--- src/rtl/feed_scheduler.sv ---
// Pet feeder dispense controller: button synchronizer/debouncer, periodic auto-feed
// timer, one-deep request flags and an IDLE/DISPENSE/COOLDOWN motor sequencer.
module feed_scheduler #(
    parameter int unsigned PERIOD          = 1000,
    parameter int unsigned DISPENSE_CYCLES = 50,
    parameter int unsigned COOLDOWN_CYCLES = 100,
    parameter int unsigned DEBOUNCE_CYCLES = 8
) (
    input  logic       clk,
    input  logic       reset,
    input  logic       btn,
    input  logic       enable,
    output logic       motor_on,
    output logic       busy,
    output logic       last_src,
    output logic [7:0] feed_count
);

    localparam int unsigned TW     = $clog2(PERIOD);
    localparam int unsigned DW     = $clog2(DEBOUNCE_CYCLES + 1);
    localparam int unsigned PH_MAX = (DISPENSE_CYCLES > COOLDOWN_CYCLES) ? DISPENSE_CYCLES : COOLDOWN_CYCLES;
    localparam int unsigned PW     = $clog2(PH_MAX + 1);

    localparam logic [TW-1:0] TIMER_LAST = TW'(PERIOD - 1);
    localparam logic [DW-1:0] DEB_LAST   = DW'(DEBOUNCE_CYCLES - 1);
    localparam logic [PW-1:0] DISP_LAST  = PW'(DISPENSE_CYCLES - 1);
    localparam logic [PW-1:0] COOL_LAST  = PW'(COOLDOWN_CYCLES - 1);

    typedef enum logic [1:0] {IDLE, DISPENSE, COOLDOWN} state_t;

    state_t        state, state_nx;
    logic [PW-1:0] phase, phase_nx;
    logic          sync1, sync2, deb;
    logic [DW-1:0] deb_cnt;
    logic [TW-1:0] timer;
    logic          manual_pend, auto_pend;
    logic          deb_rise, auto_event, accept;

    assign deb_rise   = sync2 && !deb && (deb_cnt == DEB_LAST);
    assign auto_event = enable && (timer == TIMER_LAST);
    assign accept     = (state == IDLE) && (manual_pend || auto_pend);

    always_ff @(posedge clk) begin
        if (reset) begin
            sync1   <= 1'b0;
            sync2   <= 1'b0;
            deb     <= 1'b0;
            deb_cnt <= '0;
        end else begin
            sync1 <= btn;
            sync2 <= sync1;
            if (sync2 == deb) begin
                deb_cnt <= '0;
            end else if (deb_cnt == DEB_LAST) begin
                deb     <= sync2;
                deb_cnt <= '0;
            end else begin
                deb_cnt <= deb_cnt + 1'b1;
            end
        end
    end

    always_ff @(posedge clk) begin
        if (reset || !enable)
            timer <= '0;
        else if (timer == TIMER_LAST)
            timer <= '0;
        else
            timer <= timer + 1'b1;
    end

    // A set flag is consumed by accept (a coincident event merges into it);
    // a clear flag takes the new event even on the accept edge.
    always_ff @(posedge clk) begin
        if (reset) begin
            manual_pend <= 1'b0;
            auto_pend   <= 1'b0;
        end else begin
            manual_pend <= manual_pend ? !accept : deb_rise;
            auto_pend   <= !enable ? 1'b0 : (auto_pend ? !accept : auto_event);
        end
    end

    always_ff @(posedge clk) begin
        if (reset) begin
            state      <= IDLE;
            phase      <= '0;
            last_src   <= 1'b0;
            feed_count <= '0;
        end else begin
            state <= state_nx;
            phase <= phase_nx;
            if (accept) begin
                last_src <= manual_pend;
                if (feed_count != 8'd255)
                    feed_count <= feed_count + 8'd1;
            end
        end
    end

    always_comb begin
        state_nx = state;
        phase_nx = phase;
        case (state)
            IDLE: begin
                if (accept) begin
                    state_nx = DISPENSE;
                    phase_nx = '0;
                end
            end
            DISPENSE: begin
                if (phase == DISP_LAST) begin
                    state_nx = COOLDOWN;
                    phase_nx = '0;
                end else begin
                    phase_nx = phase + 1'b1;
                end
            end
            COOLDOWN: begin
                if (phase == COOL_LAST) begin
                    state_nx = IDLE;
                    phase_nx = '0;
                end else begin
                    phase_nx = phase + 1'b1;
                end
            end
            default: begin
                state_nx = IDLE;
                phase_nx = '0;
            end
        endcase
    end

    assign motor_on = (state == DISPENSE);
    assign busy     = (state != IDLE);

endmodule

--- config.mk ---
export PLATFORM = asap7
export DESIGN_NAME = feed_scheduler
export DESIGN_NICKNAME = d
export VERILOG_FILES = /design/src/rtl/feed_scheduler.sv
export SDC_FILE = /design/constraint.sdc
export NUM_CORES = 1
export LEC_CHECK = 0
export ABC_AREA = 1
export BUFFER_PORTS_ARGS = -buffer_cell BUFx2_ASAP7_75t_R
export CAP_MARGIN = 40
export CORE_MARGIN = 1.5
export CORE_UTILIZATION = 60
export CORNER = BC
export CTS_BUF_LIST = BUFx16f_ASAP7_75t_R
export CTS_CLUSTER_SIZE = 30
export DETAILED_ROUTE_END_ITERATION = 12
export GPL_ROUTABILITY_DRIVEN = 0
export HOLD_SLACK_MARGIN = 2.0
export PLACE_DENSITY = 0.81
export SYNTH_ARGS = -nofsm -noshare
export SYNTH_HDL_FRONTEND = slang
export SYNTH_SLANG_ARGS = --single-unit
--- constraint.sdc ---
# times in ps, capacitances in fF
create_clock -name clk -period 230 [get_ports clk]
set_input_delay 34.5 -clock clk [delete_from_list [all_inputs] [get_ports clk]]
set_output_delay 34.5 -clock clk [all_outputs]
set_load 1 [all_outputs]
==> key figures, run 1 <==
Setup path
  • CP Capture Type: register
  • Crit path required time: 249 ps
  • Slowest cell on the critical path: DFFHQNx1
  • Crit-path cells: NAND2x2, INVx3, NAND2x2, NOR2x2, INVx5, NAND3x1, AOI21x1
  • CP Buf/Inv Count: 2
  • Crit Path Max Fanout: 8
  • R2R setup slack: 55 ps
  • Largest stage delay, worst path: 50 ps
  • CP Launch Type: register
  • Critical path class: reg -> reg
  • Top cell family by delay on the critical path: simple AND/OR/NAND/NOR gates
  • Cell mode on critical path: NAND2x2
  • Crit path arrival time: 195 ps

Drt
  • Wire length on M2: 159 um
  • Initial DRT Pass Iterations: 3
  • Via count: 1743
  • ANT nets after route: 0
  • Via-to-Cell Ratio: 5.889
  • Drt wl/cell: 1.338 um
  • M4 wire length: 22 um
  • Routed wl M3: 203 um
  • DRT iter0 DRCs: 37
  • Final wirelength: 396 um
  • DRC errors left: 0

Clock network
  • Root Buffer: BUFx16f
  • CTS Buffer Depth: 2
  • Post-CTS Setup Repair Bufs: 0
  • Htree depth: 2
  • Worst-Skew Late Latency: 31 ps
  • Hold buffer count at CTS: 0
  • CTS buffer count: 5
  • Post-CTS sizing: 0
  • CTS sink cnt: 37
  • Worst-path clk slew: 8 ps
  • CTS tree: done

STA
  • Final Hold Fails: 0
  • Final Slew Violations: 0
  • Endpoints failing setup: 0
  • Max-slew headroom: 79.26%
  • Period minus WS final: 175.2 ps
  • Clock Skew: 2.149 ps
  • Fmax: 5708 MHz
  • Slew at the pin closest to its max-slew limit: 66.38 ps
  • RSZ-0062 raised after global routing: false
  • Setup_tns: 0 ps
  • Period utilization: 76.17%

Final layout
  • Area Growth Syn to Fin: 14.65%
  • Fillers: 258
  • Post-layout util: 72.09%
  • Ant diodes: 0
  • Multi-input gate area: 16.94 um2
  • Nets@finish: 249
  • Share of layout cells above drive strength 1: 25.61%
  • FF/Latch Area: 10.79 um2

Outcome
  • Status: complete, no violations

Synthesis
  • Post-synth top cells: 37 x DFFHQNx1, 31 x NOR2x1, 30 x INVx1
  • Compound-Gate Fraction of Synth Area: 18.29%
  • Dominant combinational cell family by area after synthesis: simple AND/OR/NAND/NOR gates
  • Most area-hungry cell type in the Yosys netlist: DFFHQNx1
  • Mapped Avg Cell Area: 0.1303 um2
  • Adder-Cell Fraction of Synth Area: 0%
  • Primary FF master, synth: DFFHQNx1
  • Post-Syn Instances: 227
  • Post-Syn Nets: 231
  • Netlist Area Pre-Place: 29.57 um2
  • Asr flop ratio synth: 0%
  • Share of the synthesized area in the top cell type: 36.49%
  • Xor and xnor area share after synthesis: 7.594%
  • Synth Register Bits: 37
  • Top-count cell post-synth: DFFHQNx1
  • Syn. warnings: 1
  • Top post-synthesis cells by area: DFFHQNx1 36%, NOR2x1 9.2%, AOI21x1 7.5%, OAI21x1 6.7%, NAND2x1 6.5%
  • Post-synthesis simple-gate area fraction: 31.41%
  • Seq/Total Area, Yosys: 36.49%
  • Cell variety after synth: 24

Global routing
  • Vias in the first global route: 1713
  • Largest net degree at the start of global routing: 14
  • GRT Residual Overflow: 0
  • First-pass GRT wire length: 706 um
  • Total GRT Usage: 5.411%

Floorplanning
  • Die W: 10.02 um
  • Initial Util: 62.88%
  • Core area: 47.02 um2
  • Die ar.: 100.4 um2
  • Rows: 25
  • Die Y: 10.02 um
  • Ports: 15

Place
  • Final HPWL DP: 321.7 um
  • Port Buffers: 14

Run
  • Max_cap viols: 0

Pwr
  • Worst vdd ir: 5.486 mV
  • Lkg Pwr: 21.49 nW
  • Total power: 608.8 uW
  • PwrDens: 17960 nW/um2

Hold path
  • Worst Hold Class: in -> reg
## where the power goes
part	switching, mW	total (mW)	internal (mW)
Combinational	0.00817	0.0130	0.00483
Sequential	0.00119	0.247	0.246
Clock	0.108	0.348	0.240
Total	0.118	0.609	0.491
## final cells by class
cell class | count | share of cell area [%]
Tap cell | 50 | 4.301
Timing Repair Buffer | 15 | 3.269
Clock inverter | 2 | 0.3871
Inverter | 33 | 4.559
Multi-Input combinational cell | 153 | 49.98
Clock buffer | 6 | 5.677
Sequential cell | 37 | 31.83
## final timing paths
| path | start | end | depth (start not counted) |
|---|---|---|---|
| worst max-delay path | state[1] | feed_count[4] | 7 |
| worst min-delay path | reset | last_src | 2 |
| worst max register to register | state[1] | feed_count[4] | 7 |
| worst min register to register | sync1 | sync2 | 1 |
## state kept, by name (all words and copies together) (netlist names)
register and count:
timer 10, deb 1, deb_cnt 4, feed_count 8, sync1 1, state 2
manual_pend 1, auto_pend 1, last_src 1, phase 7, sync2 1
## worst reg2reg max path: stages, from the launching register on
cell	delay, ps
DFFHQNx1	50
NAND2x2	26
INVx3	9
NAND2x2	15
NOR2x2	25
INVx5	16
NAND3x1	12
AOI21x1	11
## stage by stage
stage	std cells	instance area, um2	hold slack, ps	worst slack, ps
finish	296	33.90	13.78	54.81
detailed placement	288	31.84	34.35	54.79
global route	296	33.90	14.33	48.52
floorplan	227	29.57	32.74	62.61
CTS	296	33.90	13.97	55.38
global placement	288	31.84	33.76	57.59
## routing by layer
metal / vias to the layer above / track usage (%) / share of wire, %
M7: - / 0 / 0
M6: 0 / 0 / 0
M5: 0 / 1.679 / 2.5
M4: 16 / 2.028 / 5.6
M3: 42 / 11.39 / 51
M2: 931 / 11.07 / 40
M1: 754 / - / -
## logic make-up after synthesis
group | Yosys count
AOI/OAI and AO/OA | 48
xor gates and xnor gates | 14
buffers and inverters | 37
DFF | 37
and+or+nand+nor | 91
## cells in the final DEF (no fill, tap or decap), types with 6 or more instances in the layout
cell type / instances
AOI21x1: 19
NOR2x1: 31
BUFx16f: 6
INVx1: 30
NAND2x1: 22
NAND3x1: 12
DFFHQNx1: 37
XOR2x2: 11
AND2x2: 6
BUFx2: 14
AND3x1: 7
OA21x2: 7
OAI21x1: 17
No activity file was read; power rests on OpenSTA's default activity.
==> run 2: changes to the inputs <==
--- a/config.mk
+++ b/config.mk
@@ -9,14 +9,14 @@
 export BUFFER_PORTS_ARGS = -buffer_cell BUFx2_ASAP7_75t_R
 export CAP_MARGIN = 40
 export CORE_MARGIN = 1.5
-export CORE_UTILIZATION = 60
+export CORE_UTILIZATION = 54
 export CORNER = BC
 export CTS_BUF_LIST = BUFx16f_ASAP7_75t_R
 export CTS_CLUSTER_SIZE = 30
 export DETAILED_ROUTE_END_ITERATION = 12
 export GPL_ROUTABILITY_DRIVEN = 0
 export HOLD_SLACK_MARGIN = 2.0
-export PLACE_DENSITY = 0.81
+export PLACE_DENSITY = 0.77
 export SYNTH_ARGS = -nofsm -noshare
 export SYNTH_HDL_FRONTEND = slang
 export SYNTH_SLANG_ARGS = --single-unit
==> constraint.sdc (replaced) <==
# times in ps, capacitances in fF
create_clock -name clk -period 150 [get_ports clk]
set_input_delay 22.5 -clock clk [delete_from_list [all_inputs] [get_ports clk]]
set_output_delay 22.5 -clock clk [all_outputs]
set_load 1 [all_outputs]
==> run 2 against run 1 <==
The run now ends with negative setup slack unresolved. Cell area up 14%. Combinational power up 92%. Die area up 7.7%. Wire length up 19%. Fmax up 12%. First-iteration DRC count down 49%. Via count up 14%. Critical path depth up 2. Worst setup slack worse by 62 ps. Largest power group unchanged. Non-clock buffer count up 45. Core utilization up 2.6 points.
==> key figures, run 2 (synthesis gave the netlist of run 1 again) <==
Global routing
  • Largest net degree at the start of global routing: 14
  • Total GRT Usage: 5.687%
  • GRT Residual Overflow: 0
  • Vias in the first global route: 1988
  • First-pass GRT wire length: 817 um

Drt
  • Final wirelength: 473 um
  • Via count: 1984
  • Highest routed layer: M5
  • ANT nets after route: 0
  • Wire length on M2: 179 um
  • DRT iter0 DRCs: 19
  • Drt wl/cell: 1.379 um
  • Via-to-Cell Ratio: 5.784
  • M4 wire length: 29 um
  • Routed wl M3: 254 um
  • DRC errors left: 0
  • Initial DRT Pass Iterations: 2

Hold path
  • Hold Crit Depth: 2
  • Hold_sp: btn
  • WHS Endpoint: sync1
  • Worst Hold Class: in -> reg

Final layout
  • Ant diodes: 0
  • Max reg flops: 10
  • Post-layout util: 74.72%
  • Share of layout cells above drive strength 1: 39.18%
  • Multi-input gate area: 17.19 um2
  • Top flop regs: timer (10), feed_count (8), phase (7)
  • Commonest non-fill, non-tap cell in the layout: BUFx3
  • FF/Latch Area: 10.83 um2
  • Most frequent cells in the layout: 41 x BUFx3, 34 x DFFHQNx1, 30 x INVx1, 30 x NOR2x1, 21 x NAND2x1
  • Fillers: 257
  • Design area: 38.52 um2
  • Area Growth Syn to Fin: 30.28%
  • Nets@finish: 294
  • Largest reg by FF count: timer

Floorplanning
  • Core area: 51.55 um2
  • Initial Util: 57.35%
  • Die W: 10.40 um
  • Die Y: 10.40 um
  • Rows: 26
  • Ports: 15
  • Die ar.: 108.1 um2

Clock network
  • Hold buffer count at CTS: 0
  • CTS sink cnt: 37
  • Worst-Skew Late Latency: 32 ps
  • Htree depth: 2
  • Worst-path clk slew: 9 ps
  • Root Buffer: BUFx16f
  • CTS Buffer Depth: 2
  • CTS tree: done
  • CTS buffer count: 5

STA
  • Final WS setup: -6.955 ps
  • Clock Skew: 2.116 ps
  • Final Slew Violations: 0
  • RSZ-0062 raised after global routing: true
  • Max-slew headroom: 88.00%
  • Period utilization: 104.6%
  • Final Hold Fails: 0
  • Endpoints failing setup: 8
  • Fmax: 6371 MHz
  • Slew at the pin closest to its max-slew limit: 38.39 ps
  • Setup_tns: -42.46 ps
  • Period minus WS final: 157.0 ps

Run
  • Max_cap viols: 0

Setup path
  • R2R cell count: 9
  • R2R setup slack: -7 ps
  • Crit path required time: 170 ps
  • RR Startpoint: state[1]
  • CP Capture Type: register
  • R2R Path End: feed_count[2]
  • Critical path class: reg -> reg
  • Crit path arrival time: 177 ps
  • Crit Path Max Fanout: 4
  • CP Launch Type: register

Pwr
  • Worst vdd ir: 9.214 mV
  • Total power: 954.6 uW
  • Lkg Pwr: 28.35 nW
  • PwrDens: 24780 nW/um2

Outcome
  • Failing checks: negative setup slack
  • Status: finished, violations left

Place
  • Dpl cell area: 35.34 um2
  • Port Buffers: 14
  • Final HPWL DP: 366.8 um
[run 2: layer usage]
layer / global-route usage, % / up-vias
M7: 0 / -
M6: 0 / 0
M5: 1.405 / 0
M4: 2.094 / 13
M3: 12.47 / 65
M2: 11.34 / 1063
M1: - / 843
[run 2: cell type report]
class | instances | area share (%)
Multi-Input combinational cell | 153 | 44.63
Sequential cell | 37 | 28.12
Timing Repair Buffer | 60 | 13.85
Clock buffer | 6 | 4.996
Inverter | 33 | 4.012
Tap cell | 52 | 3.936
Clock inverter | 2 | 0.4542
[run 2: what timing repair did]
item,in CTS,in global routing
gates resized for setup,1,2
setup endpoints to repair,19,17
pin swaps,10,5
setup buffers,4,4
gates cloned,0,0
[run 2: how the worst max path moves through the flow]
stage | startpoint | to | slack (ps) | cells after the start
after floorplan | state[1] | feed_count[0] | -13 | 7
after global placement | feed_count[1] | feed_count[6] | -5 | 5
after detailed placement | feed_count[0] | feed_count[6] | -7 | 5
after CTS | state[1] | busy | -7 | 4
after global routing | state[1] | feed_count[2] | -11 | 9
final | state[1] | feed_count[2] | -7 | 9
[run 2: power breakdown]
group	internal (mW)	switching, mW	total, mW
combinational	0.0110	0.0139	0.0249
sequential	0.377	0.00166	0.379
clock	0.372	0.179	0.551
[run 2: through the flow]
step                hold slack (ps)  setup WS, ps  cells
floorplan                     24.65        -13.20    227
global route                  3.176        -10.94    343
CTS                           3.586        -7.090    339
global placement              36.02        -5.215    327
detailed placement            35.57        -7.351    327
finish                        3.825        -6.955    343
[run 2: critical path: stages, from the launching register on]
cell and delay (ps):
DFFHQNx2 46, NAND2x2 11, BUFx3 15, INVx3 5, NAND2x2 14, INVx2 9, OAI21x1 8, BUFx6f 18
NAND3x1 9, AOI21x1 9
